--- config.mk ---
export PLATFORM = asap7
export DESIGN_NAME = sw_pe_array_flat
export DESIGN_NICKNAME = d
export VERILOG_FILES = /design/src/rtl/sw_pe_if.sv /design/src/rtl/sw_pe_array.sv /design/src/flat_wrapper.sv
export SDC_FILE = /design/constraint.sdc
export NUM_CORES = 2
export LEC_CHECK = 0
export BUFFER_PORTS_ARGS = -buffer_cell BUFx2_ASAP7_75t_R
export CORE_ASPECT_RATIO = 1.1
export CORE_MARGIN = 1.5
export CORE_UTILIZATION = 35
export CORNER = TC
export CTS_BUF_LIST = BUFx8_ASAP7_75t_R BUFx16f_ASAP7_75t_R
export CTS_CLUSTER_DIAMETER = 30
export DETAILED_ROUTE_END_ITERATION = 8
export HOLD_SLACK_MARGIN = 15.0
export PLACE_DENSITY = 0.59
export RECOVER_POWER = 50
export REMOVE_ABC_BUFFERS = 1
export SLEW_MARGIN = 5
export SYNTH_ARGS = -nofsm -noshare
export SYNTH_HDL_FRONTEND = slang
export SYNTH_SLANG_ARGS = --single-unit
--- constraint.sdc ---
# times in ps, capacitances in fF
create_clock -name clk -period 2670 [get_ports clk]
set_input_delay 133.5 -clock clk [delete_from_list [all_inputs] [get_ports clk]]
set_output_delay 133.5 -clock clk [all_outputs]
set_load 10 [all_outputs]
--- src/rtl/sw_pe_if.sv ---
// Bundles the sequence-loader, query-stream and result signals of sw_pe_array.
// Ports (slave = the array):
//   loader  : s_load, s_data, num_active, alpha, beta, match, mismatch
//   stream  : in_valid, in_first, in_last, t_in, h_in, f_in
//   results : busy, out_valid, out_first, out_last, t_out, h_out, f_out,
//             best_score, done
interface sw_pe_if #(
    parameter int NUM_PE = 8,
    parameter int W      = 10,
    parameter int CNT_W  = $clog2(NUM_PE + 1)
) ();
    logic                s_load;
    logic [2*NUM_PE-1:0] s_data;
    logic [CNT_W-1:0]    num_active;
    logic [W-1:0]        alpha;
    logic [W-1:0]        beta;
    logic [W-1:0]        match;
    logic [W-1:0]        mismatch;
    logic                in_valid;
    logic                in_first;
    logic                in_last;
    logic [1:0]          t_in;
    logic [W-1:0]        h_in;
    logic [W-1:0]        f_in;
    logic                busy;
    logic                out_valid;
    logic                out_first;
    logic                out_last;
    logic [1:0]          t_out;
    logic [W-1:0]        h_out;
    logic [W-1:0]        f_out;
    logic [W-1:0]        best_score;
    logic                done;

    modport master (
        output s_load, s_data, num_active, alpha, beta, match, mismatch,
        output in_valid, in_first, in_last, t_in, h_in, f_in,
        input  busy, out_valid, out_first, out_last, t_out, h_out, f_out,
        input  best_score, done
    );

    modport slave (
        input  s_load, s_data, num_active, alpha, beta, match, mismatch,
        input  in_valid, in_first, in_last, t_in, h_in, f_in,
        output busy, out_valid, out_first, out_last, t_out, h_out, f_out,
        output best_score, done
    );
endinterface

--- src/rtl/sw_pe_array.sv ---
// Linear systolic array of NUM_PE Smith-Waterman cells with affine gaps.
// Each cell holds one database base; query bases stream through one per cycle.
// Ports:
//   clk, rst_n : clock, synchronous active-low reset
//   bus        : sw_pe_if slave (database load, query stream, cascade H/F in,
//                last-cell outputs, best score / done report, busy)
// Pipeline: stage 0 is the input register (token acceptance), stage i+1 is
// the output register of cell i, so out_* lag acceptance by NUM_PE edges.
module sw_pe_array #(
    parameter int NUM_PE = 8,
    parameter int W      = 10,
    parameter int CNT_W  = $clog2(NUM_PE + 1)
) (
    input  logic   clk,
    input  logic   rst_n,
    sw_pe_if.slave bus
);

    logic [NUM_PE:0]          vld_q, vld_d, first_q, first_d, last_q, last_d;
    logic [NUM_PE:0][1:0]     t_q, t_d;
    logic [NUM_PE:0][W-1:0]   h_q, h_d, f_q, f_d;
    logic [NUM_PE-1:0][W-1:0] hl_q, hl_d, el_q, el_d, hd_q, hd_d;
    logic [2*NUM_PE-1:0]      db_q, db_d;
    logic [W-1:0]             red_q, red_d, best_q, best_d;
    logic                     red_last_q, red_last_d;
    logic                     done_q, done_d, busy_q, busy_d;

    logic [CNT_W-1:0]         num_act;
    logic [NUM_PE-1:0]        act;
    logic [NUM_PE-1:0][W-1:0] hl_c, el_c, hd_c, diag_c;
    logic [NUM_PE-1:0][W-1:0] e_new, f_new, h_new;
    logic                     accept, load;

    function automatic logic [W-1:0] sub_fl(input logic [W-1:0] a, input logic [W-1:0] b);
        return (a > b) ? a - b : '0;
    endfunction

    function automatic logic [W-1:0] add_sat(input logic [W-1:0] a, input logic [W-1:0] b);
        logic [W:0] s;
        s = {1'b0, a} + {1'b0, b};
        return s[W] ? '1 : s[W-1:0];
    endfunction

    function automatic logic [W-1:0] max2(input logic [W-1:0] a, input logic [W-1:0] b);
        return (a > b) ? a : b;
    endfunction

    assign num_act = bus.num_active;

    // Cell datapath. A first-of-query token sees zeroed left/diagonal history.
    always_comb begin
        act    = '0;
        hl_c   = '0;
        el_c   = '0;
        hd_c   = '0;
        diag_c = '0;
        e_new  = '0;
        f_new  = '0;
        h_new  = '0;
        for (int i = 0; i < NUM_PE; i++) begin
            act[i]    = num_act > CNT_W'(i);
            hl_c[i]   = first_q[i] ? '0 : hl_q[i];
            el_c[i]   = first_q[i] ? '0 : el_q[i];
            hd_c[i]   = first_q[i] ? '0 : hd_q[i];
            diag_c[i] = (db_q[2*i +: 2] == t_q[i]) ? add_sat(hd_c[i], bus.match)
                                                   : sub_fl(hd_c[i], bus.mismatch);
            e_new[i]  = max2(sub_fl(hl_c[i], bus.alpha), sub_fl(el_c[i], bus.beta));
            f_new[i]  = max2(sub_fl(h_q[i], bus.alpha), sub_fl(f_q[i], bus.beta));
            h_new[i]  = max2(diag_c[i], max2(e_new[i], f_new[i]));
        end
    end

    always_comb begin
        vld_d   = '0;
        first_d = '0;
        last_d  = '0;
        t_d     = '0;
        h_d     = '0;
        f_d     = '0;
        hl_d    = hl_q;
        el_d    = el_q;
        hd_d    = hd_q;
        red_d   = '0;

        // A new query may only start once the previous one has reported.
        accept = bus.in_valid && !(bus.in_first && busy_q);
        load   = bus.s_load && !busy_q;
        db_d   = load ? bus.s_data : db_q;

        vld_d[0]   = accept;
        first_d[0] = accept && bus.in_first;
        last_d[0]  = accept && bus.in_last;
        t_d[0]     = bus.t_in;
        h_d[0]     = bus.h_in;
        f_d[0]     = bus.f_in;

        for (int i = 0; i < NUM_PE; i++) begin
            vld_d[i+1]   = vld_q[i];
            first_d[i+1] = first_q[i];
            last_d[i+1]  = last_q[i];
            t_d[i+1]     = t_q[i];
            h_d[i+1]     = act[i] ? h_new[i] : h_q[i];
            f_d[i+1]     = act[i] ? f_new[i] : f_q[i];
            // History only advances on real tokens, so gaps are transparent.
            if (vld_q[i] && act[i]) begin
                hl_d[i] = h_new[i];
                el_d[i] = e_new[i];
                hd_d[i] = h_q[i];
            end
            if (vld_q[i+1] && act[i] && (h_q[i+1] > red_d)) begin
                red_d = h_q[i+1];
            end
        end

        red_last_d = vld_q[NUM_PE] && last_q[NUM_PE];
        // done lines up with the edge that folds the last token's stage-1 max in.
        done_d     = red_last_q;

        if (accept && bus.in_first) begin
            best_d = '0;
        end else if (red_q > best_q) begin
            best_d = red_q;
        end else begin
            best_d = best_q;
        end

        if (accept) begin
            busy_d = 1'b1;
        end else if (done_d) begin
            busy_d = 1'b0;
        end else begin
            busy_d = busy_q;
        end
    end

    always_ff @(posedge clk) begin
        if (!rst_n) begin
            vld_q      <= '0;
            first_q    <= '0;
            last_q     <= '0;
            t_q        <= '0;
            h_q        <= '0;
            f_q        <= '0;
            hl_q       <= '0;
            el_q       <= '0;
            hd_q       <= '0;
            db_q       <= '0;
            red_q      <= '0;
            red_last_q <= 1'b0;
            best_q     <= '0;
            done_q     <= 1'b0;
            busy_q     <= 1'b0;
        end else begin
            vld_q      <= vld_d;
            first_q    <= first_d;
            last_q     <= last_d;
            t_q        <= t_d;
            h_q        <= h_d;
            f_q        <= f_d;
            hl_q       <= hl_d;
            el_q       <= el_d;
            hd_q       <= hd_d;
            db_q       <= db_d;
            red_q      <= red_d;
            red_last_q <= red_last_d;
            best_q     <= best_d;
            done_q     <= done_d;
            busy_q     <= busy_d;
        end
    end

    assign bus.out_valid  = vld_q[NUM_PE];
    assign bus.out_first  = first_q[NUM_PE];
    assign bus.out_last   = last_q[NUM_PE];
    assign bus.t_out      = t_q[NUM_PE];
    assign bus.h_out      = h_q[NUM_PE];
    assign bus.f_out      = f_q[NUM_PE];
    assign bus.best_score = best_q;
    assign bus.done       = done_q;
    assign bus.busy       = busy_q;

endmodule

--- src/flat_wrapper.sv ---
// flat-port wrapper written by rule: the top's interface ports become plain ports
module sw_pe_array_flat 
#(
    parameter int NUM_PE = 8,
    parameter int W      = 10,
    parameter int CNT_W  = $clog2(NUM_PE + 1)
)
  (clk, rst_n, bus_s_load, bus_s_data, bus_num_active, bus_alpha, bus_beta, bus_match, bus_mismatch, bus_in_valid, bus_in_first, bus_in_last, bus_t_in, bus_h_in, bus_f_in, bus_busy, bus_out_valid, bus_out_first, bus_out_last, bus_t_out, bus_h_out, bus_f_out, bus_best_score, bus_done);
  sw_pe_if #(.NUM_PE(NUM_PE), .W(W), .CNT_W(CNT_W)) bus_i ();
  input  logic clk;
  input  logic rst_n;
  input wire logic [$bits(bus_i.s_load)-1:0] bus_s_load;
  input wire logic [$bits(bus_i.s_data)-1:0] bus_s_data;
  input wire logic [$bits(bus_i.num_active)-1:0] bus_num_active;
  input wire logic [$bits(bus_i.alpha)-1:0] bus_alpha;
  input wire logic [$bits(bus_i.beta)-1:0] bus_beta;
  input wire logic [$bits(bus_i.match)-1:0] bus_match;
  input wire logic [$bits(bus_i.mismatch)-1:0] bus_mismatch;
  input wire logic [$bits(bus_i.in_valid)-1:0] bus_in_valid;
  input wire logic [$bits(bus_i.in_first)-1:0] bus_in_first;
  input wire logic [$bits(bus_i.in_last)-1:0] bus_in_last;
  input wire logic [$bits(bus_i.t_in)-1:0] bus_t_in;
  input wire logic [$bits(bus_i.h_in)-1:0] bus_h_in;
  input wire logic [$bits(bus_i.f_in)-1:0] bus_f_in;
  output wire logic [$bits(bus_i.busy)-1:0] bus_busy;
  output wire logic [$bits(bus_i.out_valid)-1:0] bus_out_valid;
  output wire logic [$bits(bus_i.out_first)-1:0] bus_out_first;
  output wire logic [$bits(bus_i.out_last)-1:0] bus_out_last;
  output wire logic [$bits(bus_i.t_out)-1:0] bus_t_out;
  output wire logic [$bits(bus_i.h_out)-1:0] bus_h_out;
  output wire logic [$bits(bus_i.f_out)-1:0] bus_f_out;
  output wire logic [$bits(bus_i.best_score)-1:0] bus_best_score;
  output wire logic [$bits(bus_i.done)-1:0] bus_done;
  assign bus_i.s_load = bus_s_load;
  assign bus_i.s_data = bus_s_data;
  assign bus_i.num_active = bus_num_active;
  assign bus_i.alpha = bus_alpha;
  assign bus_i.beta = bus_beta;
  assign bus_i.match = bus_match;
  assign bus_i.mismatch = bus_mismatch;
  assign bus_i.in_valid = bus_in_valid;
  assign bus_i.in_first = bus_in_first;
  assign bus_i.in_last = bus_in_last;
  assign bus_i.t_in = bus_t_in;
  assign bus_i.h_in = bus_h_in;
  assign bus_i.f_in = bus_f_in;
  assign bus_busy = bus_i.busy;
  assign bus_out_valid = bus_i.out_valid;
  assign bus_out_first = bus_i.out_first;
  assign bus_out_last = bus_i.out_last;
  assign bus_t_out = bus_i.t_out;
  assign bus_h_out = bus_i.h_out;
  assign bus_f_out = bus_i.f_out;
  assign bus_best_score = bus_i.best_score;
  assign bus_done = bus_i.done;
  sw_pe_array #(.NUM_PE(NUM_PE), .W(W), .CNT_W(CNT_W)) u_core (.clk(clk), .rst_n(rst_n), .bus(bus_i));
endmodule
---- Word-level counts from Yosys, hierarchy flattened ----
Index checks and enable logic that the tools add are counted.
storage, ports and cells
  bits in registers ....................... 504
  bits of input ports ..................... 88
  output and inout port bits .............. 37
  word-level logic and storage cells ...... 378
operators by class
  add/subtract/negate cells ............... 48
  $lt $le $gt $ge ......................... 89
  equal/unequal tests ..................... 8
  multiplexer cells ....................... 138
  bitwise gates (word level) .............. 1
  reductions and logical operators ........ 34
operators with widths
  cell                                                            count
  two-way mux 10 bit                                              136
  greater-than comparator 10 bit                                  80
  subtractor 10 bit                                               40
  adder 10 x 10 -> 11 bit                                         8
  logical AND 1 bit                                               30
  == test 2 bit                                                   8
  greater-than comparator 4 x 3 -> 1 bit, second input constant   4
  greater-than comparator 10 x 1 -> 1 bit, second input constant  1
  greater-than comparator 4 x 1 -> 1 bit, second input constant   2
  greater-than comparator 4 x 2 -> 1 bit, second input constant   2
  zero test 1 bit                                                 2
  two-way mux 1 bit                                               2
  nonzero test 2 bit                                              1
  OR reduction 2 bit                                              1
  NOT 1 bit                                                       1

---- Longest topological paths before layout ----
  depth after elaboration ................. 25
  depth in mapped cells ................... 51
  depth with buffers taken out ............ 44

---- Worst setup path after synthesis ----
No wires, ideal clock.
  path type ............................... input-to-reg
  start point ............................. input port bus_alpha[1]
  end point ............................... register u_core.hl_q[78] in the netlist's numbering
  setup time .............................. 20.1 ps
  data arrival time ....................... 1,575.6 ps
  required time ........................... 2,649.9 ps
  path slack .............................. 1,074.2 ps
  stages .................................. 47
  buffers on the path ..................... 6
  cells stage by stage .................... BUFx2 BUFx2 INVx1 FAx1 INVx1 FAx1 FAx1 INVx1 OA21x2 OA21x2 OA22x2 OA21x2 OA21x2 OAI22x1 AO221x1 OA211x2 AO32x1 OA21x2 [11 not listed] OR5x1 OA221x2 BUFx2 OA21x2 AND2x2 MAJx2 OA21x2 MAJx2 NAND2x1 AOI21x1 MAJx2 MAJx2 AO21x1 BUFx2 BUFx2 NOR2x1 AO21x1 OA211x2
on the way
  longest elaborated chain between the ends .. 8
  elaborated cells between the ends (all ways) .. 14
  classes of those cells .................. 2 x add/sub; 6 x order compare; 6 x mux
RTL lines
  what                                                                        RTL line            RTL
  start, declared                                                             flat_wrapper.sv:15  input wire logic [$bits(bus_i.alpha)-1:0] bus_alpha;
  subtractor 10 bit / greater-than comparator 10 bit (equally long branches)  sw_pe_array.sv:35   return (a > b) ? a - b : '0;
  two-way mux 10 bit                                                          sw_pe_array.sv:35
  greater-than comparator 10 bit                                              sw_pe_array.sv:45   return (a > b) ? a : b;
  two-way mux 10 bit                                                          sw_pe_array.sv:45
  greater-than comparator 10 bit                                              sw_pe_array.sv:45
  two-way mux 10 bit (*)                                                      sw_pe_array.sv:45
  greater-than comparator 10 bit                                              sw_pe_array.sv:45
  two-way mux 10 bit (*)                                                      sw_pe_array.sv:45
  end signal, assigned                                                        sw_pe_array.sv:160  hl_q <= hl_d;
  end, declared                                                               sw_pe_array.sv:22   logic [NUM_PE-1:0][W-1:0] hl_q, hl_d, el_q, el_d, hd_q, hd_d;
Mark *: on every way between the ends. The rest lies on a longest branch, timed or not.
A chain may end at the register's enable or synchronous reset.

---- Worst setup path in the final report ----
  start point ............................. input port bus_num_active[3]
  end point ............................... register u_core.red_q[4]
on the way
  longest elaborated chain between the ends .. 25
  elaborated cells between the ends (all ways) .. 39
  classes of those cells .................. 15 x order compare; 8 x mux; 16 x reduce/logical
RTL lines
  what                                    RTL line            RTL
  start, declared                         flat_wrapper.sv:14  input wire logic [$bits(bus_i.num_active)-1:0] bus_num_active;
  greater-than comparator 4 x 1 -> 1 bit  sw_pe_array.sv:61   act[i] = num_act > CNT_W'(i);
  logical AND 1 bit (2 in series)         sw_pe_array.sv:110  if (vld_q[i+1] && act[i] && (h_q[i+1] > red_d)) begin
  two-way mux 10 bit                      sw_pe_array.sv:110
  greater-than comparator 10 bit          sw_pe_array.sv:110
  logical AND 1 bit                       sw_pe_array.sv:110
  two-way mux 10 bit                      sw_pe_array.sv:110
  greater-than comparator 10 bit          sw_pe_array.sv:110
  logical AND 1 bit                       sw_pe_array.sv:110
  [8 not listed]                          -
  logical AND 1 bit                       sw_pe_array.sv:110
  two-way mux 10 bit                      sw_pe_array.sv:110
  greater-than comparator 10 bit          sw_pe_array.sv:110
  logical AND 1 bit                       sw_pe_array.sv:110
  two-way mux 10 bit                      sw_pe_array.sv:110
  greater-than comparator 10 bit          sw_pe_array.sv:110
  logical AND 1 bit                       sw_pe_array.sv:110
  two-way mux 10 bit (*)                  sw_pe_array.sv:110
  end signal, assigned                    sw_pe_array.sv:164  red_q <= red_d;
  end, declared                           sw_pe_array.sv:24   logic [W-1:0] red_q, red_d, best_q, best_d;
Marks and branches as above.

==> metrics.yaml <==
min_path:
  min_from: "u_core.last_q[3]"
  hp-class: "flip-flop to flip-flop"
  min_to: "u_core.last_q[4]"
  whs_path_depth: 1
floorplanning:
  core_mm2: 0.002536
  die_height_um: 56.00
  start_util: 0.3524
  die_x_um: 51.18
  dieArea_mm2: 0.002866
  rows: 195
  io_pins: 125
synthesis:
  synth-compound-area-share: 0.2933
  ys_top_cells_by_count: "INVx1, NAND2x1, OA211x2"
  synth-xor-area-share: 0.1413
  yosysMostFrequentCell: "INVx1"
  syn_avg_cell_area_um2: 0.1163
  synth.area.top_cells: "DFFHQNx1, XNOR2x2, OA211x2"
  ys_seq_area_frac: 0.1644
  ys.flop_type: "DFFHQNx1"
  yosys_warnings: 1
  synth_seq_cells: 504
  synthAdderAreaFrac: 0.09319
  synth_cells: 7684
  syn-cell-area_um2: 893.8
  yosys.area_share.simple: 0.2240
  yosysTopAreaCell: "DFFHQNx1"
  synth_comb_area_leader: "compound AO/OA/AOI/OAI gates"
  synth.distinct_cells: 48
  async_reset_ff_frac: 0
  yosysTopAreaCellShare: 0.1644
route:
  drc_errors: 0
  ant_nets: 0
  first_iter_violations: 2011
  post_drt_wl_per_cell_um: 3.658
  via_count: 72370
  drt-total-wl_um: 28910
  vias_per_cell: 9.155
  dr.pass1.iters: 5
placed_design:
  portBuffers: 124
  dp_hpwl_um: 21960
  gp_congestion: 0.6399
  placed_cells: 7840
  placed_area_um2: 885.0
cts:
  clockBufferDepth: 3
  cts_hold_buf: 0
  clkTransAtPathRegs_ps: 16
  cts_tree: "built"
  cts_root_buf: "BUFx16f"
  clk_latency_ps: 89
  clock-sinks: 504
  ctsResizeCount: 0
  post-cts-setup-buffers: 0
  h-tree-depth: 2
  cts_buffers: 36
sta:
  fmax_mhz: 514.8
  hold_viol: 0
  rsz0062_at_grt: "false"
  min_period_ps: 1942
  relSlewSlack: -0.3895
  tns_ps: 0
  worst_slew_pin_slew_ps: 444.7
  report.final.slew_viol_count: 54
  fin_worst_skew_ps: 10.66
  timing.final.crit_share: 0.7275
  setup_viol: 0
global_route:
  gr-total-overflow: 0
  grt_max_degree: 69
  grt_pass1_wl_um: 40100
  track_usage: 0.1151
  grt_pass1_vias: 61600
critical_path:
  worstPathBufferInverterCount: 1
  startpoint_type: "primary input"
  r2r_start: "u_core.vld_q[1]"
  cp.required_ps: 2739
  cp_common_cell: "OAI21x1"
  arrival_ps: 2011
  r2r-end: "u_core.red_q[4]"
  crit_type: "primary input to flip-flop"
  cp-end-kind: "flip-flop"
  crit_path_max_incr_delay_ps: 112
  cp_top_family: "compound AO/OA/AOI/OAI gates"
  worstSetupStartpoint: "bus_num_active[3]"
  crit_slowest_cell: "OR4x2"
  ff2ff_path_depth: 37
  crit_fanout: 44
  r2r_slack_ps: 735
final_layout:
  fin_cells: 7905
  diodes: 0
  fin_area_um2: 901.7
  areaGrowthSynthToFinish_pct: 0.8841
  drive_gt1_frac: 0.4449
  post-route-util: 0.3556
  nNetsFinal: 7645
  nFillCells: 11980
pwr:
  leakagePower_nw: 833.8
  powerDensity_mw_per_mm2: 1654
  ir_drop_mv: 0.8445
  power_mw: 1.491
outcome:
  violations: "capacitance limit, slew limit"
  status: "finished with violations"
job:
  maxCapViolCount: 1
-- power by group --
part | internal, mW | leakage, nW | total [mW] | switching, mW
sequential | 0.263 | 112 | 0.310 | 0.0469
combinational | 0.458 | 697 | 0.963 | 0.504
clock | 0.118 | 25.0 | 0.219 | 0.101
total | 0.838 | 834 | 1.49 | 0.652
-- kinds of logic (layout without fill, tap and decap cells) --
kind of cell	Yosys count	count (layout)
adder cells (fa/ha/maj)	542	542
AND/OR/NAND/NOR	2229	2229
AO/OA/AOI/OAI	2303	2303
flip-flops	504	504
XOR/XNOR	787	787
buffers and inverters	1319	1052
-- metal layers --
metal	track usage	wire length [µm]
M7	0.001661	53
M6	0.0001286	5
M5	0.02688	1078
M4	0.02472	3045
M3	0.2507	14790
M2	0.2511	9945
-- stage by stage --
stage / worst slack, ps / hold slack (ps)
after floorplan: 910.1 / 48.86
after global routing: 688.8 / 45.53
after CTS: 770.9 / 42.31
after global placement: 703.4 / 49.02
after detailed placement: 677.7 / 49.21
final: 727.6 / 43.14
-- flip-flops by register name, indices dropped and copies added, names as in the netlist, 16 cells and up --
register	cells
u_core.hd_q	80
u_core.f_q	80
u_core.hl_q	80
u_core.el_q	80
u_core.db_q	16
u_core.h_q	80
u_core.t_d	16
-- worst max path at each step --
stage | end | cells past startpoint
after floorplan | u_core.red_q[3] | 37
after global placement | u_core.red_q[7] | 38
after detailed placement | u_core.red_q[4] | 38
after CTS | u_core.red_q[4] | 37
after global routing | u_core.red_q[4] | 38
final | u_core.red_q[4] | 38
-- worst reg2reg max path: cells and delay by family (launching register included) --
kind | cells | stage delay, ps
adder cells (fa/ha/maj) | 1 | 29
AND/OR/NAND/NOR | 6 | 232
XOR/XNOR | 4 | 173
buffers and inverters | 1 | 132
AO/OA/AOI/OAI | 25 | 1274
flip-flops | 1 | 78
-- area by class of cell --
type                    instances  area (µm²)  share of cell area
clock inverters                20       3.076            0.003412
well taps                     488       14.23             0.01578
inverters                     763       33.42             0.03706
repair buffers                224       17.90             0.01986
clock buffers                  45       14.14             0.01568
flip-flops and latches        504       147.0              0.1630
multi-input cells            5861       672.0              0.7452
-- placed cells by master (no fill, tap or decap), types with 129 or more instances in the layout --
cell | Yosys | layout
OR3x1 | 241 | 241
NOR2x1 | 396 | 396
AND2x2 | 421 | 421
NAND2x1 | 643 | 643
XNOR2x2 | 479 | 479
FAx1 | 167 | 167
AO21x1 | 534 | 534
AND3x1 | 141 | 141
AO221x1 | 129 | 129
OA21x2 | 522 | 522
MAJx2 | 375 | 375
OA211x2 | 545 | 545
DFFHQNx1 | 504 | 504
INVx1 | 763 | 761
XOR2x2 | 301 | 301
OR2x2 | 185 | 185
BUFx2 | 532 | 140
Power figures use the tool's default switching activity.
